**src/rtl/seq_mult16.sv**
```systemverilog
// -----------------------------------------------------------------------------
// seq_mult16
//   Multi-cycle unsigned shift-add multiplier, 16x16 -> 32, for the LEGv8 MUL
//   path. One Sixteen_Bit_Adder is shared across all iterations. Each RUN
//   cycle adds (mq[0] ? mc : 0) to the upper partial product. The 17-bit
//   {c_out, sum} result then shifts right by one into {acc, mq}.
//
// Ports
//   clk      in   1   single clock, rising edge
//   rst      in   1   synchronous, active-high reset
//   start    in   1   request, sampled only in IDLE
//   mcand    in  16   multiplicand, latched on the accepting edge
//   mplier   in  16   multiplier, latched on the accepting edge
//   busy     out  1   high while an operation is iterating
//   done     out  1   one-cycle pulse, product valid from this cycle on
//   product  out 32   registered unsigned result, held until the next result
// -----------------------------------------------------------------------------

// -----------------------------------------------------------------------------
// Sixteen_Bit_Adder
//   The existing 16-bit ripple adder of the datapath, reproduced here so the
//   multiplier is self-contained.
//
// Ports
//   a, b   in  16   addends
//   c_in   in   1   carry in
//   sum    out 16   a + b + c_in, low 16 bits
//   c_out  out  1   carry out
// -----------------------------------------------------------------------------
module Sixteen_Bit_Adder (
    input  logic [15:0] a,
    input  logic [15:0] b,
    input  logic        c_in,
    output logic [15:0] sum,
    output logic        c_out
);
    assign {c_out, sum} = {1'b0, a} + {1'b0, b} + {16'h0000, c_in};
endmodule

module seq_mult16 #(
    parameter int WIDTH = 16,
    parameter int ITERS = WIDTH
) (
    input  logic                 clk,
    input  logic                 rst,
    input  logic                 start,
    input  logic [WIDTH-1:0]     mcand,
    input  logic [WIDTH-1:0]     mplier,
    output logic                 busy,
    output logic                 done,
    output logic [2*WIDTH-1:0]   product
);

    // The shared adder is fixed at 16 bits, so no other width can work.
    if (WIDTH != 16 || ITERS != WIDTH) begin : g_bad_params
        $error("seq_mult16: WIDTH must be 16 and ITERS must equal WIDTH");
    end

    typedef enum logic [1:0] {
        S_IDLE,
        S_RUN,
        S_DONE
    } state_t;

    state_t             state;
    logic [WIDTH-1:0]   mc;
    logic [WIDTH-1:0]   acc;
    logic [WIDTH-1:0]   mq;
    logic [4:0]         count;

    logic [WIDTH-1:0]   add_b;
    logic [WIDTH-1:0]   add_sum;
    logic               add_cout;
    logic [2*WIDTH-1:0] next_pp;

    assign add_b = mq[0] ? mc : '0;

    Sixteen_Bit_Adder u_adder (
        .a     (acc),
        .b     (add_b),
        .c_in  (1'b0),
        .sum   (add_sum),
        .c_out (add_cout)
    );

    // The carry becomes the new MSB of the partial product. Dropping it
    // corrupts results whose partial sums overflow 16 bits (e.g. FFFF x FFFF).
    assign next_pp = {add_cout, add_sum, mq[WIDTH-1:1]};

    // NOTE: every register here is written with non-blocking assignments, so
    // each one in the block samples the pre-edge value of the others. acc and
    // mq can then shift from one another with no ordering hazard.
    always_ff @(posedge clk) begin
        if (rst) begin
            // NOTE: the whole datapath is cleared, not only the control state,
            // so an aborted operation leaves no trace in acc/mq/mc/product.
            state   <= S_IDLE;
            busy    <= 1'b0;
            done    <= 1'b0;
            product <= '0;
            count   <= '0;
            acc     <= '0;
            mq      <= '0;
            mc      <= '0;
        end else begin
            case (state)
                S_IDLE: begin
                    done <= 1'b0;
                    if (start) begin
                        mc    <= mcand;
                        mq    <= mplier;
                        acc   <= '0;
                        count <= '0;
                        busy  <= 1'b1;
                        state <= S_RUN;
                    end
                end

                S_RUN: begin
                    {acc, mq} <= next_pp;
                    count     <= count + 5'd1;
                    // The final iteration writes its own post-shift value straight to product.
                    if (count == 5'(ITERS - 1)) begin
                        product <= next_pp;
                        busy    <= 1'b0;
                        done    <= 1'b1;
                        state   <= S_DONE;
                    end
                end

                S_DONE: begin
                    done  <= 1'b0;
                    state <= S_IDLE;
                end

                default: begin
                    busy  <= 1'b0;
                    done  <= 1'b0;
                    state <= S_IDLE;
                end
            endcase
        end
    end

endmodule

```
**config.mk**
```make
export PLATFORM = asap7
export DESIGN_NAME = seq_mult16
export DESIGN_NICKNAME = d
export VERILOG_FILES = /design/src/rtl/seq_mult16.sv
export SDC_FILE = /design/constraint.sdc
export NUM_CORES = 1
export LEC_CHECK = 0
export BUFFER_PORTS_ARGS = -buffer_cell BUFx3_ASAP7_75t_R
export CORE_MARGIN = 1.2
export CORE_UTILIZATION = 51
export CORNER = BC
export DETAILED_ROUTE_END_ITERATION = 12
export PLACE_DENSITY = 0.77
export SYNTH_ARGS = -nofsm -noshare
export SYNTH_HDL_FRONTEND = slang
export SYNTH_SLANG_ARGS = --single-unit
export TNS_END_PERCENT = 10
```
**constraint.sdc**
```tcl
# times in ps, capacitances in fF
create_clock -name clk -period 415 [get_ports clk]
set_input_delay 20.75 -clock clk [delete_from_list [all_inputs] [get_ports clk]]
set_output_delay 20.75 -clock clk [all_outputs]
set_load 0.5 [all_outputs]
```
## Word-level counts from Yosys, hierarchy flattened

Index checks and enable logic that the tools add are counted.

| operators by class | value |
|---|---|
| $add $sub $neg | 2 |
| equality and inequality tests | 5 |
| multiplexer cells | 13 |
| bitwise gates (word level) | 2 |
| reductions and logical operators | 8 |

Operator list:

| cell | count |
|---|---|
| one-hot mux 16 bit (2 select lines) | 2 |
| two-way mux 16 bit | 3 |
| adder 16 x 16 -> 17 bit | 1 |
| one-hot mux 5 bit (2 select lines) | 1 |
| AND reduction 2 bit | 4 |
| adder 5 x 1 -> 5 bit (second input constant) | 1 |
| == test 5 x 4 -> 1 bit (second input constant) | 1 |
| two-way mux 5 bit | 1 |
| two-way mux 2 bit | 2 |
| != test 2 bit (second input constant) | 2 |
| one-hot mux 2 bit (2 select lines) | 1 |
| one-hot mux 1 bit (3 select lines) | 1 |
| AND reduction 3 bit | 1 |
| == test 2 x 1 -> 1 bit (second input constant) | 1 |
| == test 2 bit (second input constant) | 1 |
| logical NOT 2 bit | 1 |
| two-way mux 1 bit | 2 |
| inverter 1 bit | 2 |
| nonzero test 2 bit | 1 |
| OR reduction 2 bit | 1 |

| storage, ports and cells | value |
|---|---|
| bits in registers | 89 |
| input port bits | 35 |
| word-level logic and storage cells | 38 |

## Depth between registers and ports, before layout

Gate-level depths: netlist of the first run.

| depth | value |
|---|---|
| depth in word-level cells | 3 |
| mapped depth | 13 |
| gate-level depth less buffers | 9 |

## Cells and area by module

From an unflattened synthesis of the first run, not the netlist that was laid out.

| unflattened totals | value |
|---|---|
| cells, all modules | 540 |
| area total of the unflattened synthesis | 68.351 um2 |

Modules (own cells, without submodules):

| module | times used | cells each | area an instance (um2) | seq. area each (um2) |
|---|---|---|---|---|
| seq_mult16 | 1 | 423 | 54.427 | 25.952 |
| Sixteen_Bit_Adder | 1 | 117 | 13.924 | 0.000 |

## Worst setup path before layout of the first run

No wires, ideal clock.

| timing path | value |
|---|---|
| path kind | reg2reg |
| start point | reg mq[0] |
| end point | reg product[25] |
| arrival | 313.6 ps |
| data required time | 399.9 ps |
| path slack | 86.3 ps |
| stages on the path, launching flop included | 14 |
| path buffers | 4 |
| clock period less this slack | 328.7 ps |
| cells stage by stage | DFFHQNx1 BUFx6f BUFx3 BUFx2 BUFx2 OR2x2 FAx1 INVx1 AO21x1 AO221x1 AO211x2 AO21x1 AND3x1 OA31x2 |

| between the ends | value |
|---|---|
| longest elaborated chain between the ends | 2 |

Ends and longest elaborated chain:

| what | line | source |
|---|---|---|
| start: declaration | 68 | `logic [WIDTH-1:0] mq;` |
| start signal: assignment | 111 | `mq <= mplier;` |
| start signal: assignment | 120 | `{acc, mq} <= next_pp;` |
| two-way mux 16 bit | 76 | `assign add_b = mq[0] ? mc : '0;` |
| adder 16 x 16 -> 17 bit | 37 | `assign {c_out, sum} = {1'b0, a} + {1'b0, b} + {16'h0000, c_in};` |
| end signal: assignment | 124 | `product <= next_pp;` |
| end: declaration | 51 | `output logic [2*WIDTH-1:0] product` |

Every way passes these cells.
A chain may end at the register's enable or synchronous reset.

## Worst setup path in the final report of the first run

| timing path | value |
|---|---|
| start point | reg state[0] |
| end point | reg product[10] |

| between the ends | value |
|---|---|
| longest elaborated chain between the ends | 2 |

Ends and longest elaborated chain:

| what | line | source |
|---|---|---|
| start: declaration | 65 | `state_t state;` |
| start signal: assignment | 97 | `state <= S_IDLE;` |
| start signal: assignment | 115 | `state <= S_RUN;` |
| start signal: assignment | 127 | `state <= S_DONE;` |
| == test 2 x 1 -> 1 bit | 106 | `case (state)` |
| AND reduction 2 bit (no line) | n/a |  |

Every way passes these cells.

==> run_results.csv, run 1 <==
group,metric,value,unit
status,status,"complete, no violations",
die,fp-row-count,46,
clock_tree,cts-root-buf,"BUFx4",
global_route,grt_pass1_wl,2680,um
worst_hold_path,hold_class,"primary input to flip-flop",
yosys,yosys_warnings,1,
detailed_routing,via_count,6113,
timing,slew_headroom,0.285,
detailed_routing,drt_iter0_drc,168,
job,drv_cap,0,
timing,fin_ws,93.6,ps
timing,setup_tns,0,ps
timing,fmax,3110,MHz
timing,whs,6.55,ps
worst_setup_path,required,457,ps
power,total_power,658,uW
final_layout,nFillCells,782,
yosys,synth_flop_cell,"DFFHQNx1",
global_route,grt_max_degree,41,
timing,fin_crit,321,ps
clock_tree,clk_pin_slew,23,ps
yosys,synth.distinct_cells,41,
worst_setup_path,crit_path_end_kind,"flip-flop",
yosys,yosysTopAreaCell,"DFFHQNx1",
worst_setup_path,cp_slowest_cell,"NAND2x1",
detailed_routing,routed_wl,1670,um
worst_setup_path,cp_common_cell,"NAND2x1",
yosys,synthesis.area,82.0,um^2
power,p_sw,201,uW
power,p_seq_frac,0.541,
timing,slew_viol_final,0,
worst_setup_path,cp_data_arrival_time,363,ps
place,place_congestion,0.555,
clock_tree,cts_max_path_buffers,2,
detailed_routing,routed-wl-m3,815,um
die,coreArea,156,um^2
power,switching_share,0.305,
die,die_area,227,um^2
yosys,ys_ff_latch,89,
detailed_routing,wl_m4,125,um
clock_tree,tritoncts.num_buffers,9,
power,clkPwrFrac,0.303,
yosys,synthTopCellsByArea,"DFFHQNx1 (32%), NAND2x1 (6.8%), OA211x2 (5.8%)",
global_route,grt-ovfl-total,0,
yosys,ys_seq_area_frac,0.317,
yosys,async_flop_share,0,
clock_tree,worstSkewPairLatency,50,ps
detailed_routing,postRouteAntennaNets,0,
power,power.internal,458,uW
final_layout,nets,770,
detailed_routing,dr.pass1.iters,3,
power,combPwrFrac,0.156,
timing,tightest_slew,229,ps
yosys,syn_nets,693,
detailed_routing,wl_m2,681,um
worst_setup_path,critical_path_peak_fanout,37,
worst_setup_path,crit_chain,"INVx1 -> NAND2x1 -> NOR2x1 -> BUFx3 -> NAND2x1 -> OA211x2",
worst_setup_path,critical_path_class,"flip-flop to flip-flop",
detailed_routing,drc,0,
final_layout,final_cell_mix,"DFFHQNx1 (89), BUFx3 (74), INVx1 (70), NAND2x1 (64), BUFx2 (50)",
place,pre_cts_slack,105,ps
detailed_routing,wl_per_cell,2.01,um
detailed_routing,viasPerCell,7.36,
clock_tree,htree_levels,3,
worst_setup_path,critical_path.top_delay_family,"simple AND/OR/NAND/NOR gates",
final_layout,fin_util,0.588,
final_layout,area_growth,12.0,%
worst_setup_path,slowest_delay,66,ps
timing,final_hold_viol_count,0,
yosys,syn_area_per_cell,0.125,um^2
clock_tree,clock_sink_count,89,
yosys,syn_inst,657,
place,io_buffers,68,
final_layout,insertedDiodeCount,0,
die,die_w,15.1,um
yosys,yosysTopAreaCellShare,0.317,
worst_setup_path,critPathBufInv,2,
clock_tree,cts_tree,"built",
global_route,grt_use_total,0.0895,
worst_setup_path,startpoint_type,"flip-flop",
timing,rsz0062_at_grt,"no",
place,place_hpwl,1160,um
power,powerDensity,7170,nW/um^2
die,die_h,15.1,um
final_layout,layout_commonest_cell,"DFFHQNx1",
timing,post-route-period-util,0.774,
power,leakage,60.6,nW
final_layout,drive_gt1_frac,0.405,
power,peakVddDrop,2.35,mV
timing,skew,4.36,ps
die,start_util,0.525,
timing,setup_violations,0,
global_route,grt_pass1_vias,5632,
die,ios,69,
==> flip-flops by register name, summed over array words and instances, names as in the netlist <==
signal	count
acc	16
done	1
product	32
mq	16
count	5
busy	1
state	2
mc	16
==> cells by family after synthesis <==
| family | synth area share |
|---|---|
| xor gates and xnor gates | 0.0672 |
| buffers and inverters | 0.0943 |
| adders and majority gates | 0.00729 |
| DFF | 0.317 |
| and+or+nand+nor | 0.219 |
| AOI/OAI and AO/OA | 0.296 |
==> cell type report <==
class | instances | area, um^2 | area share
multi-input cells | 439 | 48.3 | 0.526
flip-flops and latches | 89 | 26.0 | 0.283
repair buffers | 124 | 10.1 | 0.110
inverters | 71 | 3.12 | 0.0340
well taps | 92 | 2.68 | 0.0292
clock buffers | 10 | 1.04 | 0.0113
clock inverters | 6 | 0.612 | 0.00667
==> worst paths after layout <==
check	start	end	slack, ps	cells past startpoint
worst max register to register	state[0]	product[10]	94	6
worst min-delay path	mplier[9]	mq[9]	7	5
worst min register to register	count[4]	count[4]	35	1
worst max-delay path	state[0]	product[10]	94	6
==> per-layer routing <==
layer,GRT usage,share of wire
M2,0.210,0.41
M3,0.180,0.49
M4,0.0170,0.075
M5,0.0264,0.029
M6,0,0
M7,0,0
==> metrics by stage <==
step | instances | area, um^2
after floorplan | 657 | 82.0
after global placement | 765 | 86.5
after detailed placement | 765 | 86.5
after CTS | 831 | 91.8
after global routing | 831 | 91.8
final | 831 | 91.8
==> tightest hold or removal path, delay by kind of cell <==
kind                   cells  cell delay [ps]
AO/OA/AOI/OAI              2               19
buffers and inverters      2               22
AND/OR/NAND/NOR            1                8
==> power by group through the flow <==
stage               Sequential (mW)  Combinational, mW  Clock [mW]
floorplan                     0.356             0.0920           0
global route                  0.357              0.107       0.210
global placement              0.369             0.0907           0
detailed placement            0.369             0.0917           0
finish                        0.356              0.103       0.199
CTS                           0.356              0.103       0.201
==> synthesized netlist by cell type, drive strengths merged (2+ instances only) <==
master,instances
AO32,6
OR5,8
AO21,41
AO211,2
AND4,4
OR4,17
NAND3,2
NAND2,64
OAI21,5
MAJ,3
DFFHQN,89
OR3,31
XNOR2,33
BUF,58
AO221,4
AO22,3
NOR2,18
OA31,5
OR2,24
AND2,8
AOI211,5
OA211,41
AOI21,23
AOI22,2
OAI22,25
OA21,39
AND3,21
INV,71
==> what timing repair did <==
action	in CTS	in global routing
gates resized for setup	0	0
hold buffers	50	0
hold endpoints to repair	40	0
setup buffers	0	0
No activity file was read; power rests on OpenSTA's default activity.
==> run 2, diff against run 1 <==
- PLACE_DENSITY: 0.77 -> 0.8
- clock period: 415 -> 278 ps (I/O delays scaled with it)
==> run 2 against run 1 <==
Net effect: wire length rose by 2.5%; sequential share of layout area fell by 1.0 points; worst hold slack got worse by 5.5 ps; count of clock-buffer cells in the layout rose by 1; largest cell class unchanged; highest routed layer unchanged; design area rose by 3.7%; flip-flop and latch count did not move; cell count rose by 3.6%; largest power group unchanged.
==> run_results.csv, run 2 (synthesis gave the netlist of run 1 again) <==
group,metric,value,unit
status,status,"complete, no violations",
worst_hold_path,hold_class,"primary input to flip-flop",
power,total_power,1.05,mW
clock_tree,cts-root-buf,"BUFx4",
detailed_routing,wl_per_cell,1.99,um
timing,slew_viol_final,0,
timing,final_hold_viol_count,0,
clock_tree,cts_max_path_buffers,2,
timing,setup_tns,0,ps
final_layout,final_cells,861,
timing,skew,3.70,ps
die,die_h,15.1,um
clock_tree,clk_pin_slew,22,ps
detailed_routing,drt_iter0_drc,150,
global_route,grt_pass1_vias,5819,
power,p_sw,302,uW
clock_tree,cts_setup_buffers,0,
timing,whs,1.06,ps
detailed_routing,routed_wl,1710,um
timing,fin_ws,2.37,ps
die,die_area,227,um^2
final_layout,largest_register_ffs,32,
place,dp.cells,779,
clock_tree,clock_sink_count,89,
die,start_util,0.525,
clock_tree,worstSkewPairLatency,51,ps
timing,fin_crit,276,ps
power,clkPwrFrac,0.340,
final_layout,nets,800,
timing,fmax,3630,MHz
die,die_w,15.1,um
detailed_routing,drc,0,
global_route,grt_max_degree,59,
worst_setup_path,slowest_delay,50,ps
final_layout,drive_gt1_frac,0.430,
timing,rsz0062_at_grt,"no",
worst_setup_path,critical_path_peak_fanout,58,
power,powerDensity,11000,nW/um^2
global_route,grt_pass1_wl,2770,um
power,power.internal,750,uW
place,place_hpwl,1210,um
power,combPwrFrac,0.159,
place,io_buffers,68,
final_layout,final_cell_mix,"DFFHQNx1 (89), BUFx3 (86), INVx1 (70), BUFx2 (66), NAND2x1 (64)",
detailed_routing,postRouteAntennaNets,0,
power,p_seq_frac,0.502,
worst_setup_path,required,317,ps
clock_tree,tritoncts.num_buffers,9,
worst_setup_path,cp_data_arrival_time,315,ps
die,coreArea,156,um^2
clock_tree,post_cts_resized,0,
global_route,grt-ovfl-total,0,
power,switching_share,0.287,
power,leakage,63.6,nW
place,place_congestion,0.566,
worst_setup_path,crit_path_end_kind,"flip-flop",
detailed_routing,via_count,6374,
final_layout,area_growth,16.2,%
worst_setup_path,startpoint_type,"flip-flop",
timing,post-route-period-util,0.991,
clock_tree,cts_tree,"built",
worst_setup_path,cp_slowest_cell,"DFFHQNx1",
power,peakVddDrop,4.44,mV
final_layout,insertedDiodeCount,0,
detailed_routing,viasPerCell,7.40,
timing,setup_violations,0,
worst_setup_path,critical_path_class,"flip-flop to flip-flop",
place,pre_cts_slack,12.1,ps
clock_tree,htree_levels,3,
worst_setup_path,cp_common_cell,"NOR2x1",
job,drv_cap,0,
detailed_routing,dr.pass1.iters,4,
die,fp-row-count,46,
die,ios,69,
worst_setup_path,crit_chain,"BUFx6f -> NOR2x1 -> XNOR2x2 -> OA31x2 -> OR2x2 -> NOR2x1 -> OR5x1 -> NAND3x1",
final_layout,layout_commonest_cell,"DFFHQNx1",
timing,slew_headroom,0.681,
global_route,grt_use_total,0.0926,
final_layout,top_register,"product",
final_layout,nFillCells,767,
timing,tightest_slew,102,ps
run 2: per-layer routing:
| metal | routed length [um] | share of wire | global-route usage | vias to the layer above |
|---|---|---|---|---|
| M1 | - | - | - | 2485 |
| M2 | 645 | 0.38 | 0.208 | 3442 |
| M3 | 869 | 0.51 | 0.193 | 380 |
| M4 | 150 | 0.088 | 0.0246 | 67 |
| M5 | 47 | 0.027 | 0.0220 | 0 |
| M6 | 0 | 0 | 0 | 0 |
| M7 | 0 | 0 | 0 | - |
run 2: worst paths after layout:
kind                               start        to  slack [ps]  depth (start not counted)
worst max-delay path               mq[0]   acc[13]           2                          8
worst min-delay path               start      busy           1                          4
worst max register to register     mq[0]   acc[13]           2                          8
worst min register to register  count[4]  count[4]          36                          1
run 2: cell type report:
cell class | instances | area (um^2) | share of cell area
clock buffers | 11 | 1.59 | 0.0167
inverters | 71 | 3.12 | 0.0328
well taps | 92 | 2.68 | 0.0282
repair buffers | 154 | 12.6 | 0.133
multi-input cells | 439 | 48.3 | 0.508
clock inverters | 5 | 0.919 | 0.00965
flip-flops and latches | 89 | 26.0 | 0.273
run 2: critical path: cells and delay by family, from the launching register on:
family	cells	cell delay, ps
AOI/OAI and AO/OA	1	24
buffers and inverters	1	27
DFF	1	50
xor gates and xnor gates	1	27
and+or+nand+nor	5	107
run 2: per-stage QoR:
stage           util  cell area [um^2]
3_5_place_dp   0.562              87.9
4_1_cts        0.609              95.1
3_3_place_gp   0.562              87.9
2_1_floorplan      -              82.6
6_report       0.609              95.2
5_1_grt        0.609              95.2
run 2: timing repair:
item,in CTS,in global routing
hold endpoints to repair,41,1
setup endpoints to repair,0,0
hold buffers,65,1
run 2: power by group through the flow:
stage / combinational, mW / clock (mW) / sequential [mW]
6_report: 0.167 / 0.357 / 0.528
5_1_grt: 0.174 / 0.371 / 0.529
4_1_cts: 0.166 / 0.358 / 0.528
3_5_place_dp: 0.145 / 0 / 0.547
3_3_place_gp: 0.144 / 0 / 0.546
2_1_floorplan: 0.142 / 0 / 0.531
==> run 3, diff against run 2 <==
--- a/config.mk
+++ b/config.mk
@@ -7,5 +7,5 @@
 export LEC_CHECK = 0
 export BUFFER_PORTS_ARGS = -buffer_cell BUFx3_ASAP7_75t_R
-export CORE_MARGIN = 1.2
+export CORE_MARGIN = 2
 export CORE_UTILIZATION = 51
 export CORNER = BC
==> constraint.sdc (replaced) <==
# times in ps, capacitances in fF
create_clock -name clk -period 278 [get_ports clk]
set_input_delay 13.9 -clock clk [delete_from_list [all_inputs] [get_ports clk]]
set_output_delay 13.9 -clock clk [all_outputs]
set_load 1 [all_outputs]
==> run 3 against run 2 <==
Net effect: sequential power hardly changed; non-clock buffer count is 5 lower; highest routed layer unchanged; wire length is 3.7% higher; cell count is 0.58% lower; design area is 0.17% lower; global-route usage is 1.7 points lower; largest power group unchanged; sequential share of layout area hardly changed; maximum frequency is 4.7% higher.
==> run_results.csv, run 3 (synthesis gave the netlist of run 1 again) <==
group,metric,value,unit
die,fp-row-count,46,
final_layout,nFillCells,763,
detailed_routing,via_count,6324,
final_layout,largest_register_ffs,32,
clock_tree,cts-root-buf,"BUFx4",
power,p_seq_frac,0.485,
place,placed_area,87.6,um^2
timing,fin_crit,263,ps
status,status,"complete, no violations",
timing,skew,4.08,ps
place,io_buffers,68,
clock_tree,htree_levels,3,
worst_setup_path,required,320,ps
clock_tree,tritoncts.num_buffers,9,
place,dp.cells,776,
final_layout,nets,795,
power,powerDensity,11500,nW/um^2
clock_tree,cts_max_path_buffers,2,
place,place_congestion,0.567,
die,ios,69,
detailed_routing,wl_per_cell,2.08,um
die,start_util,0.525,
final_layout,final_cell_mix,"DFFHQNx1 (89), BUFx3 (83), INVx1 (70), NAND2x1 (64), BUFx2 (64)",
global_route,grt_max_degree,52,
clock_tree,post_cts_resized,0,
detailed_routing,drt_iter0_drc,132,
detailed_routing,routed-wl-m3,917,um
timing,slew_headroom,0.688,
detailed_routing,viasPerCell,7.39,
detailed_routing,dr.pass1.iters,2,
worst_setup_path,cp_data_arrival_time,305,ps
worst_hold_path,hold_class,"primary input to flip-flop",
detailed_routing,postRouteAntennaNets,0,
global_route,grt_pass1_wl,2820,um
power,combPwrFrac,0.152,
final_layout,insertedDiodeCount,0,
worst_setup_path,crit_path_end_kind,"flip-flop",
timing,setup_violations,0,
place,place_hpwl,1270,um
die,die_h,16.7,um
clock_tree,clock_sink_count,89,
detailed_routing,wl_m2,645,um
job,drv_cap,0,
global_route,grt_pass1_vias,5854,
power,switching_share,0.287,
worst_setup_path,r2r_setup_slack,15,ps
timing,slew_viol_final,0,
global_route,grt_use_total,0.0757,
timing,rsz0062_at_grt,"no",
timing,final_hold_viol_count,0,
timing,fmax,3800,MHz
final_layout,fin_area,95.0,um^2
final_layout,drive_gt1_frac,0.427,
final_layout,final_cells,856,
power,clkPwrFrac,0.363,
die,die_w,16.7,um
power,total_power,1.09,mW
clock_tree,worstSkewPairLatency,51,ps
die,die_area,278,um^2
clock_tree,cts_tree,"built",
detailed_routing,routed_wl,1780,um
detailed_routing,drc,0,
worst_setup_path,critical_path_class,"flip-flop to flip-flop",
final_layout,layout_commonest_cell,"DFFHQNx1",
die,coreArea,156,um^2
worst_setup_path,reg2reg_from,"mq[0]",
detailed_routing,wl_m4,161,um
timing,tightest_slew,99.7,ps
power,p_sw,313,uW
worst_setup_path,critPathLaunch,"mq[0]",
power,leakage,63.5,nW
final_layout,fin_util,0.608,
clock_tree,clk_pin_slew,23,ps
timing,post-route-period-util,0.947,
worst_hold_path,hold_path.startpoint,"start",
global_route,grt-ovfl-total,0,
power,power.internal,776,uW
worst_setup_path,critical_path_peak_fanout,5,
power,peakVddDrop,4.03,mV
final_layout,area_growth,16.0,%
worst_setup_path,startpoint_type,"flip-flop",
final_layout,top_register,"product",
## run 3: cell types whose count changed in the layout (fill, tap and decap cells not counted), sizes merged
cell  delta
BUF      -5
## run 3: stage by stage
| step | setup WS (ps) | TNS [ps] | hold WS [ps] |
|---|---|---|---|
| 6_report | 14.8 | 0 | 2.27 |
| 5_1_grt | 9.97 | 0 | 0.399 |
| 4_1_cts | 15.7 | 0 | 0.483 |
| 3_5_place_dp | 15.9 | 0 | 32.1 |
| 3_3_place_gp | 19.8 | 0 | 31.4 |
| 2_1_floorplan | -11.1 | -59.8 | 25.0 |
## run 3: power groups by stage
stage | sequential (mW) | clock [mW] | combinational, mW
floorplan | 0.531 | 0 | 0.142
global placement | 0.546 | 0 | 0.142
detailed placement | 0.546 | 0 | 0.144
CTS | 0.527 | 0.395 | 0.165
global route | 0.529 | 0.409 | 0.172
finish | 0.527 | 0.395 | 0.166
## run 3: worst paths after layout
check	end	depth (start not counted)
setup / recovery	product[25]	9
hold / removal	busy	4
setup reg to reg	product[25]	9
hold reg to reg	count[4]	1
## run 3: critical path, stage by stage (launching register included)
cell,delay [ps]
DFFHQNx1,48
OR3x2,33
FAx1,25
INVx1,19
AO21x1,18
AO221x1,28
AO211x2,24
AO21x2,24
AOI21x1,11
OA31x2,23
## run 3: final cells by class
| class | count | area [um^2] | share of cell area |
|---|---|---|---|
| Clock buffer | 11 | 1.79 | 0.0189 |
| Clock inverter | 5 | 0.962 | 0.0101 |
| Inverter | 71 | 3.12 | 0.0328 |
| Multi-Input combinational cell | 439 | 48.3 | 0.508 |
| Sequential cell | 89 | 26.0 | 0.273 |
| Tap cell | 92 | 2.68 | 0.0282 |
| Timing Repair Buffer | 149 | 12.2 | 0.129 |
## run 3: layer usage
metal,up-vias,part of all wire,global-route usage
M5,0,0.030,0.0219
M2,3459,0.36,0.159
M6,0,0,0
M1,2477,-,-
M3,333,0.52,0.163
M7,-,0,0
M4,55,0.091,0.0203
## run 3: repair_timing
| item | 4_1_cts | 5_1_grt |
|---|---|---|
| hold buffers | 63 | 1 |
| setup buffers | 0 | 0 |
| hold endpoints to repair | 40 | 1 |
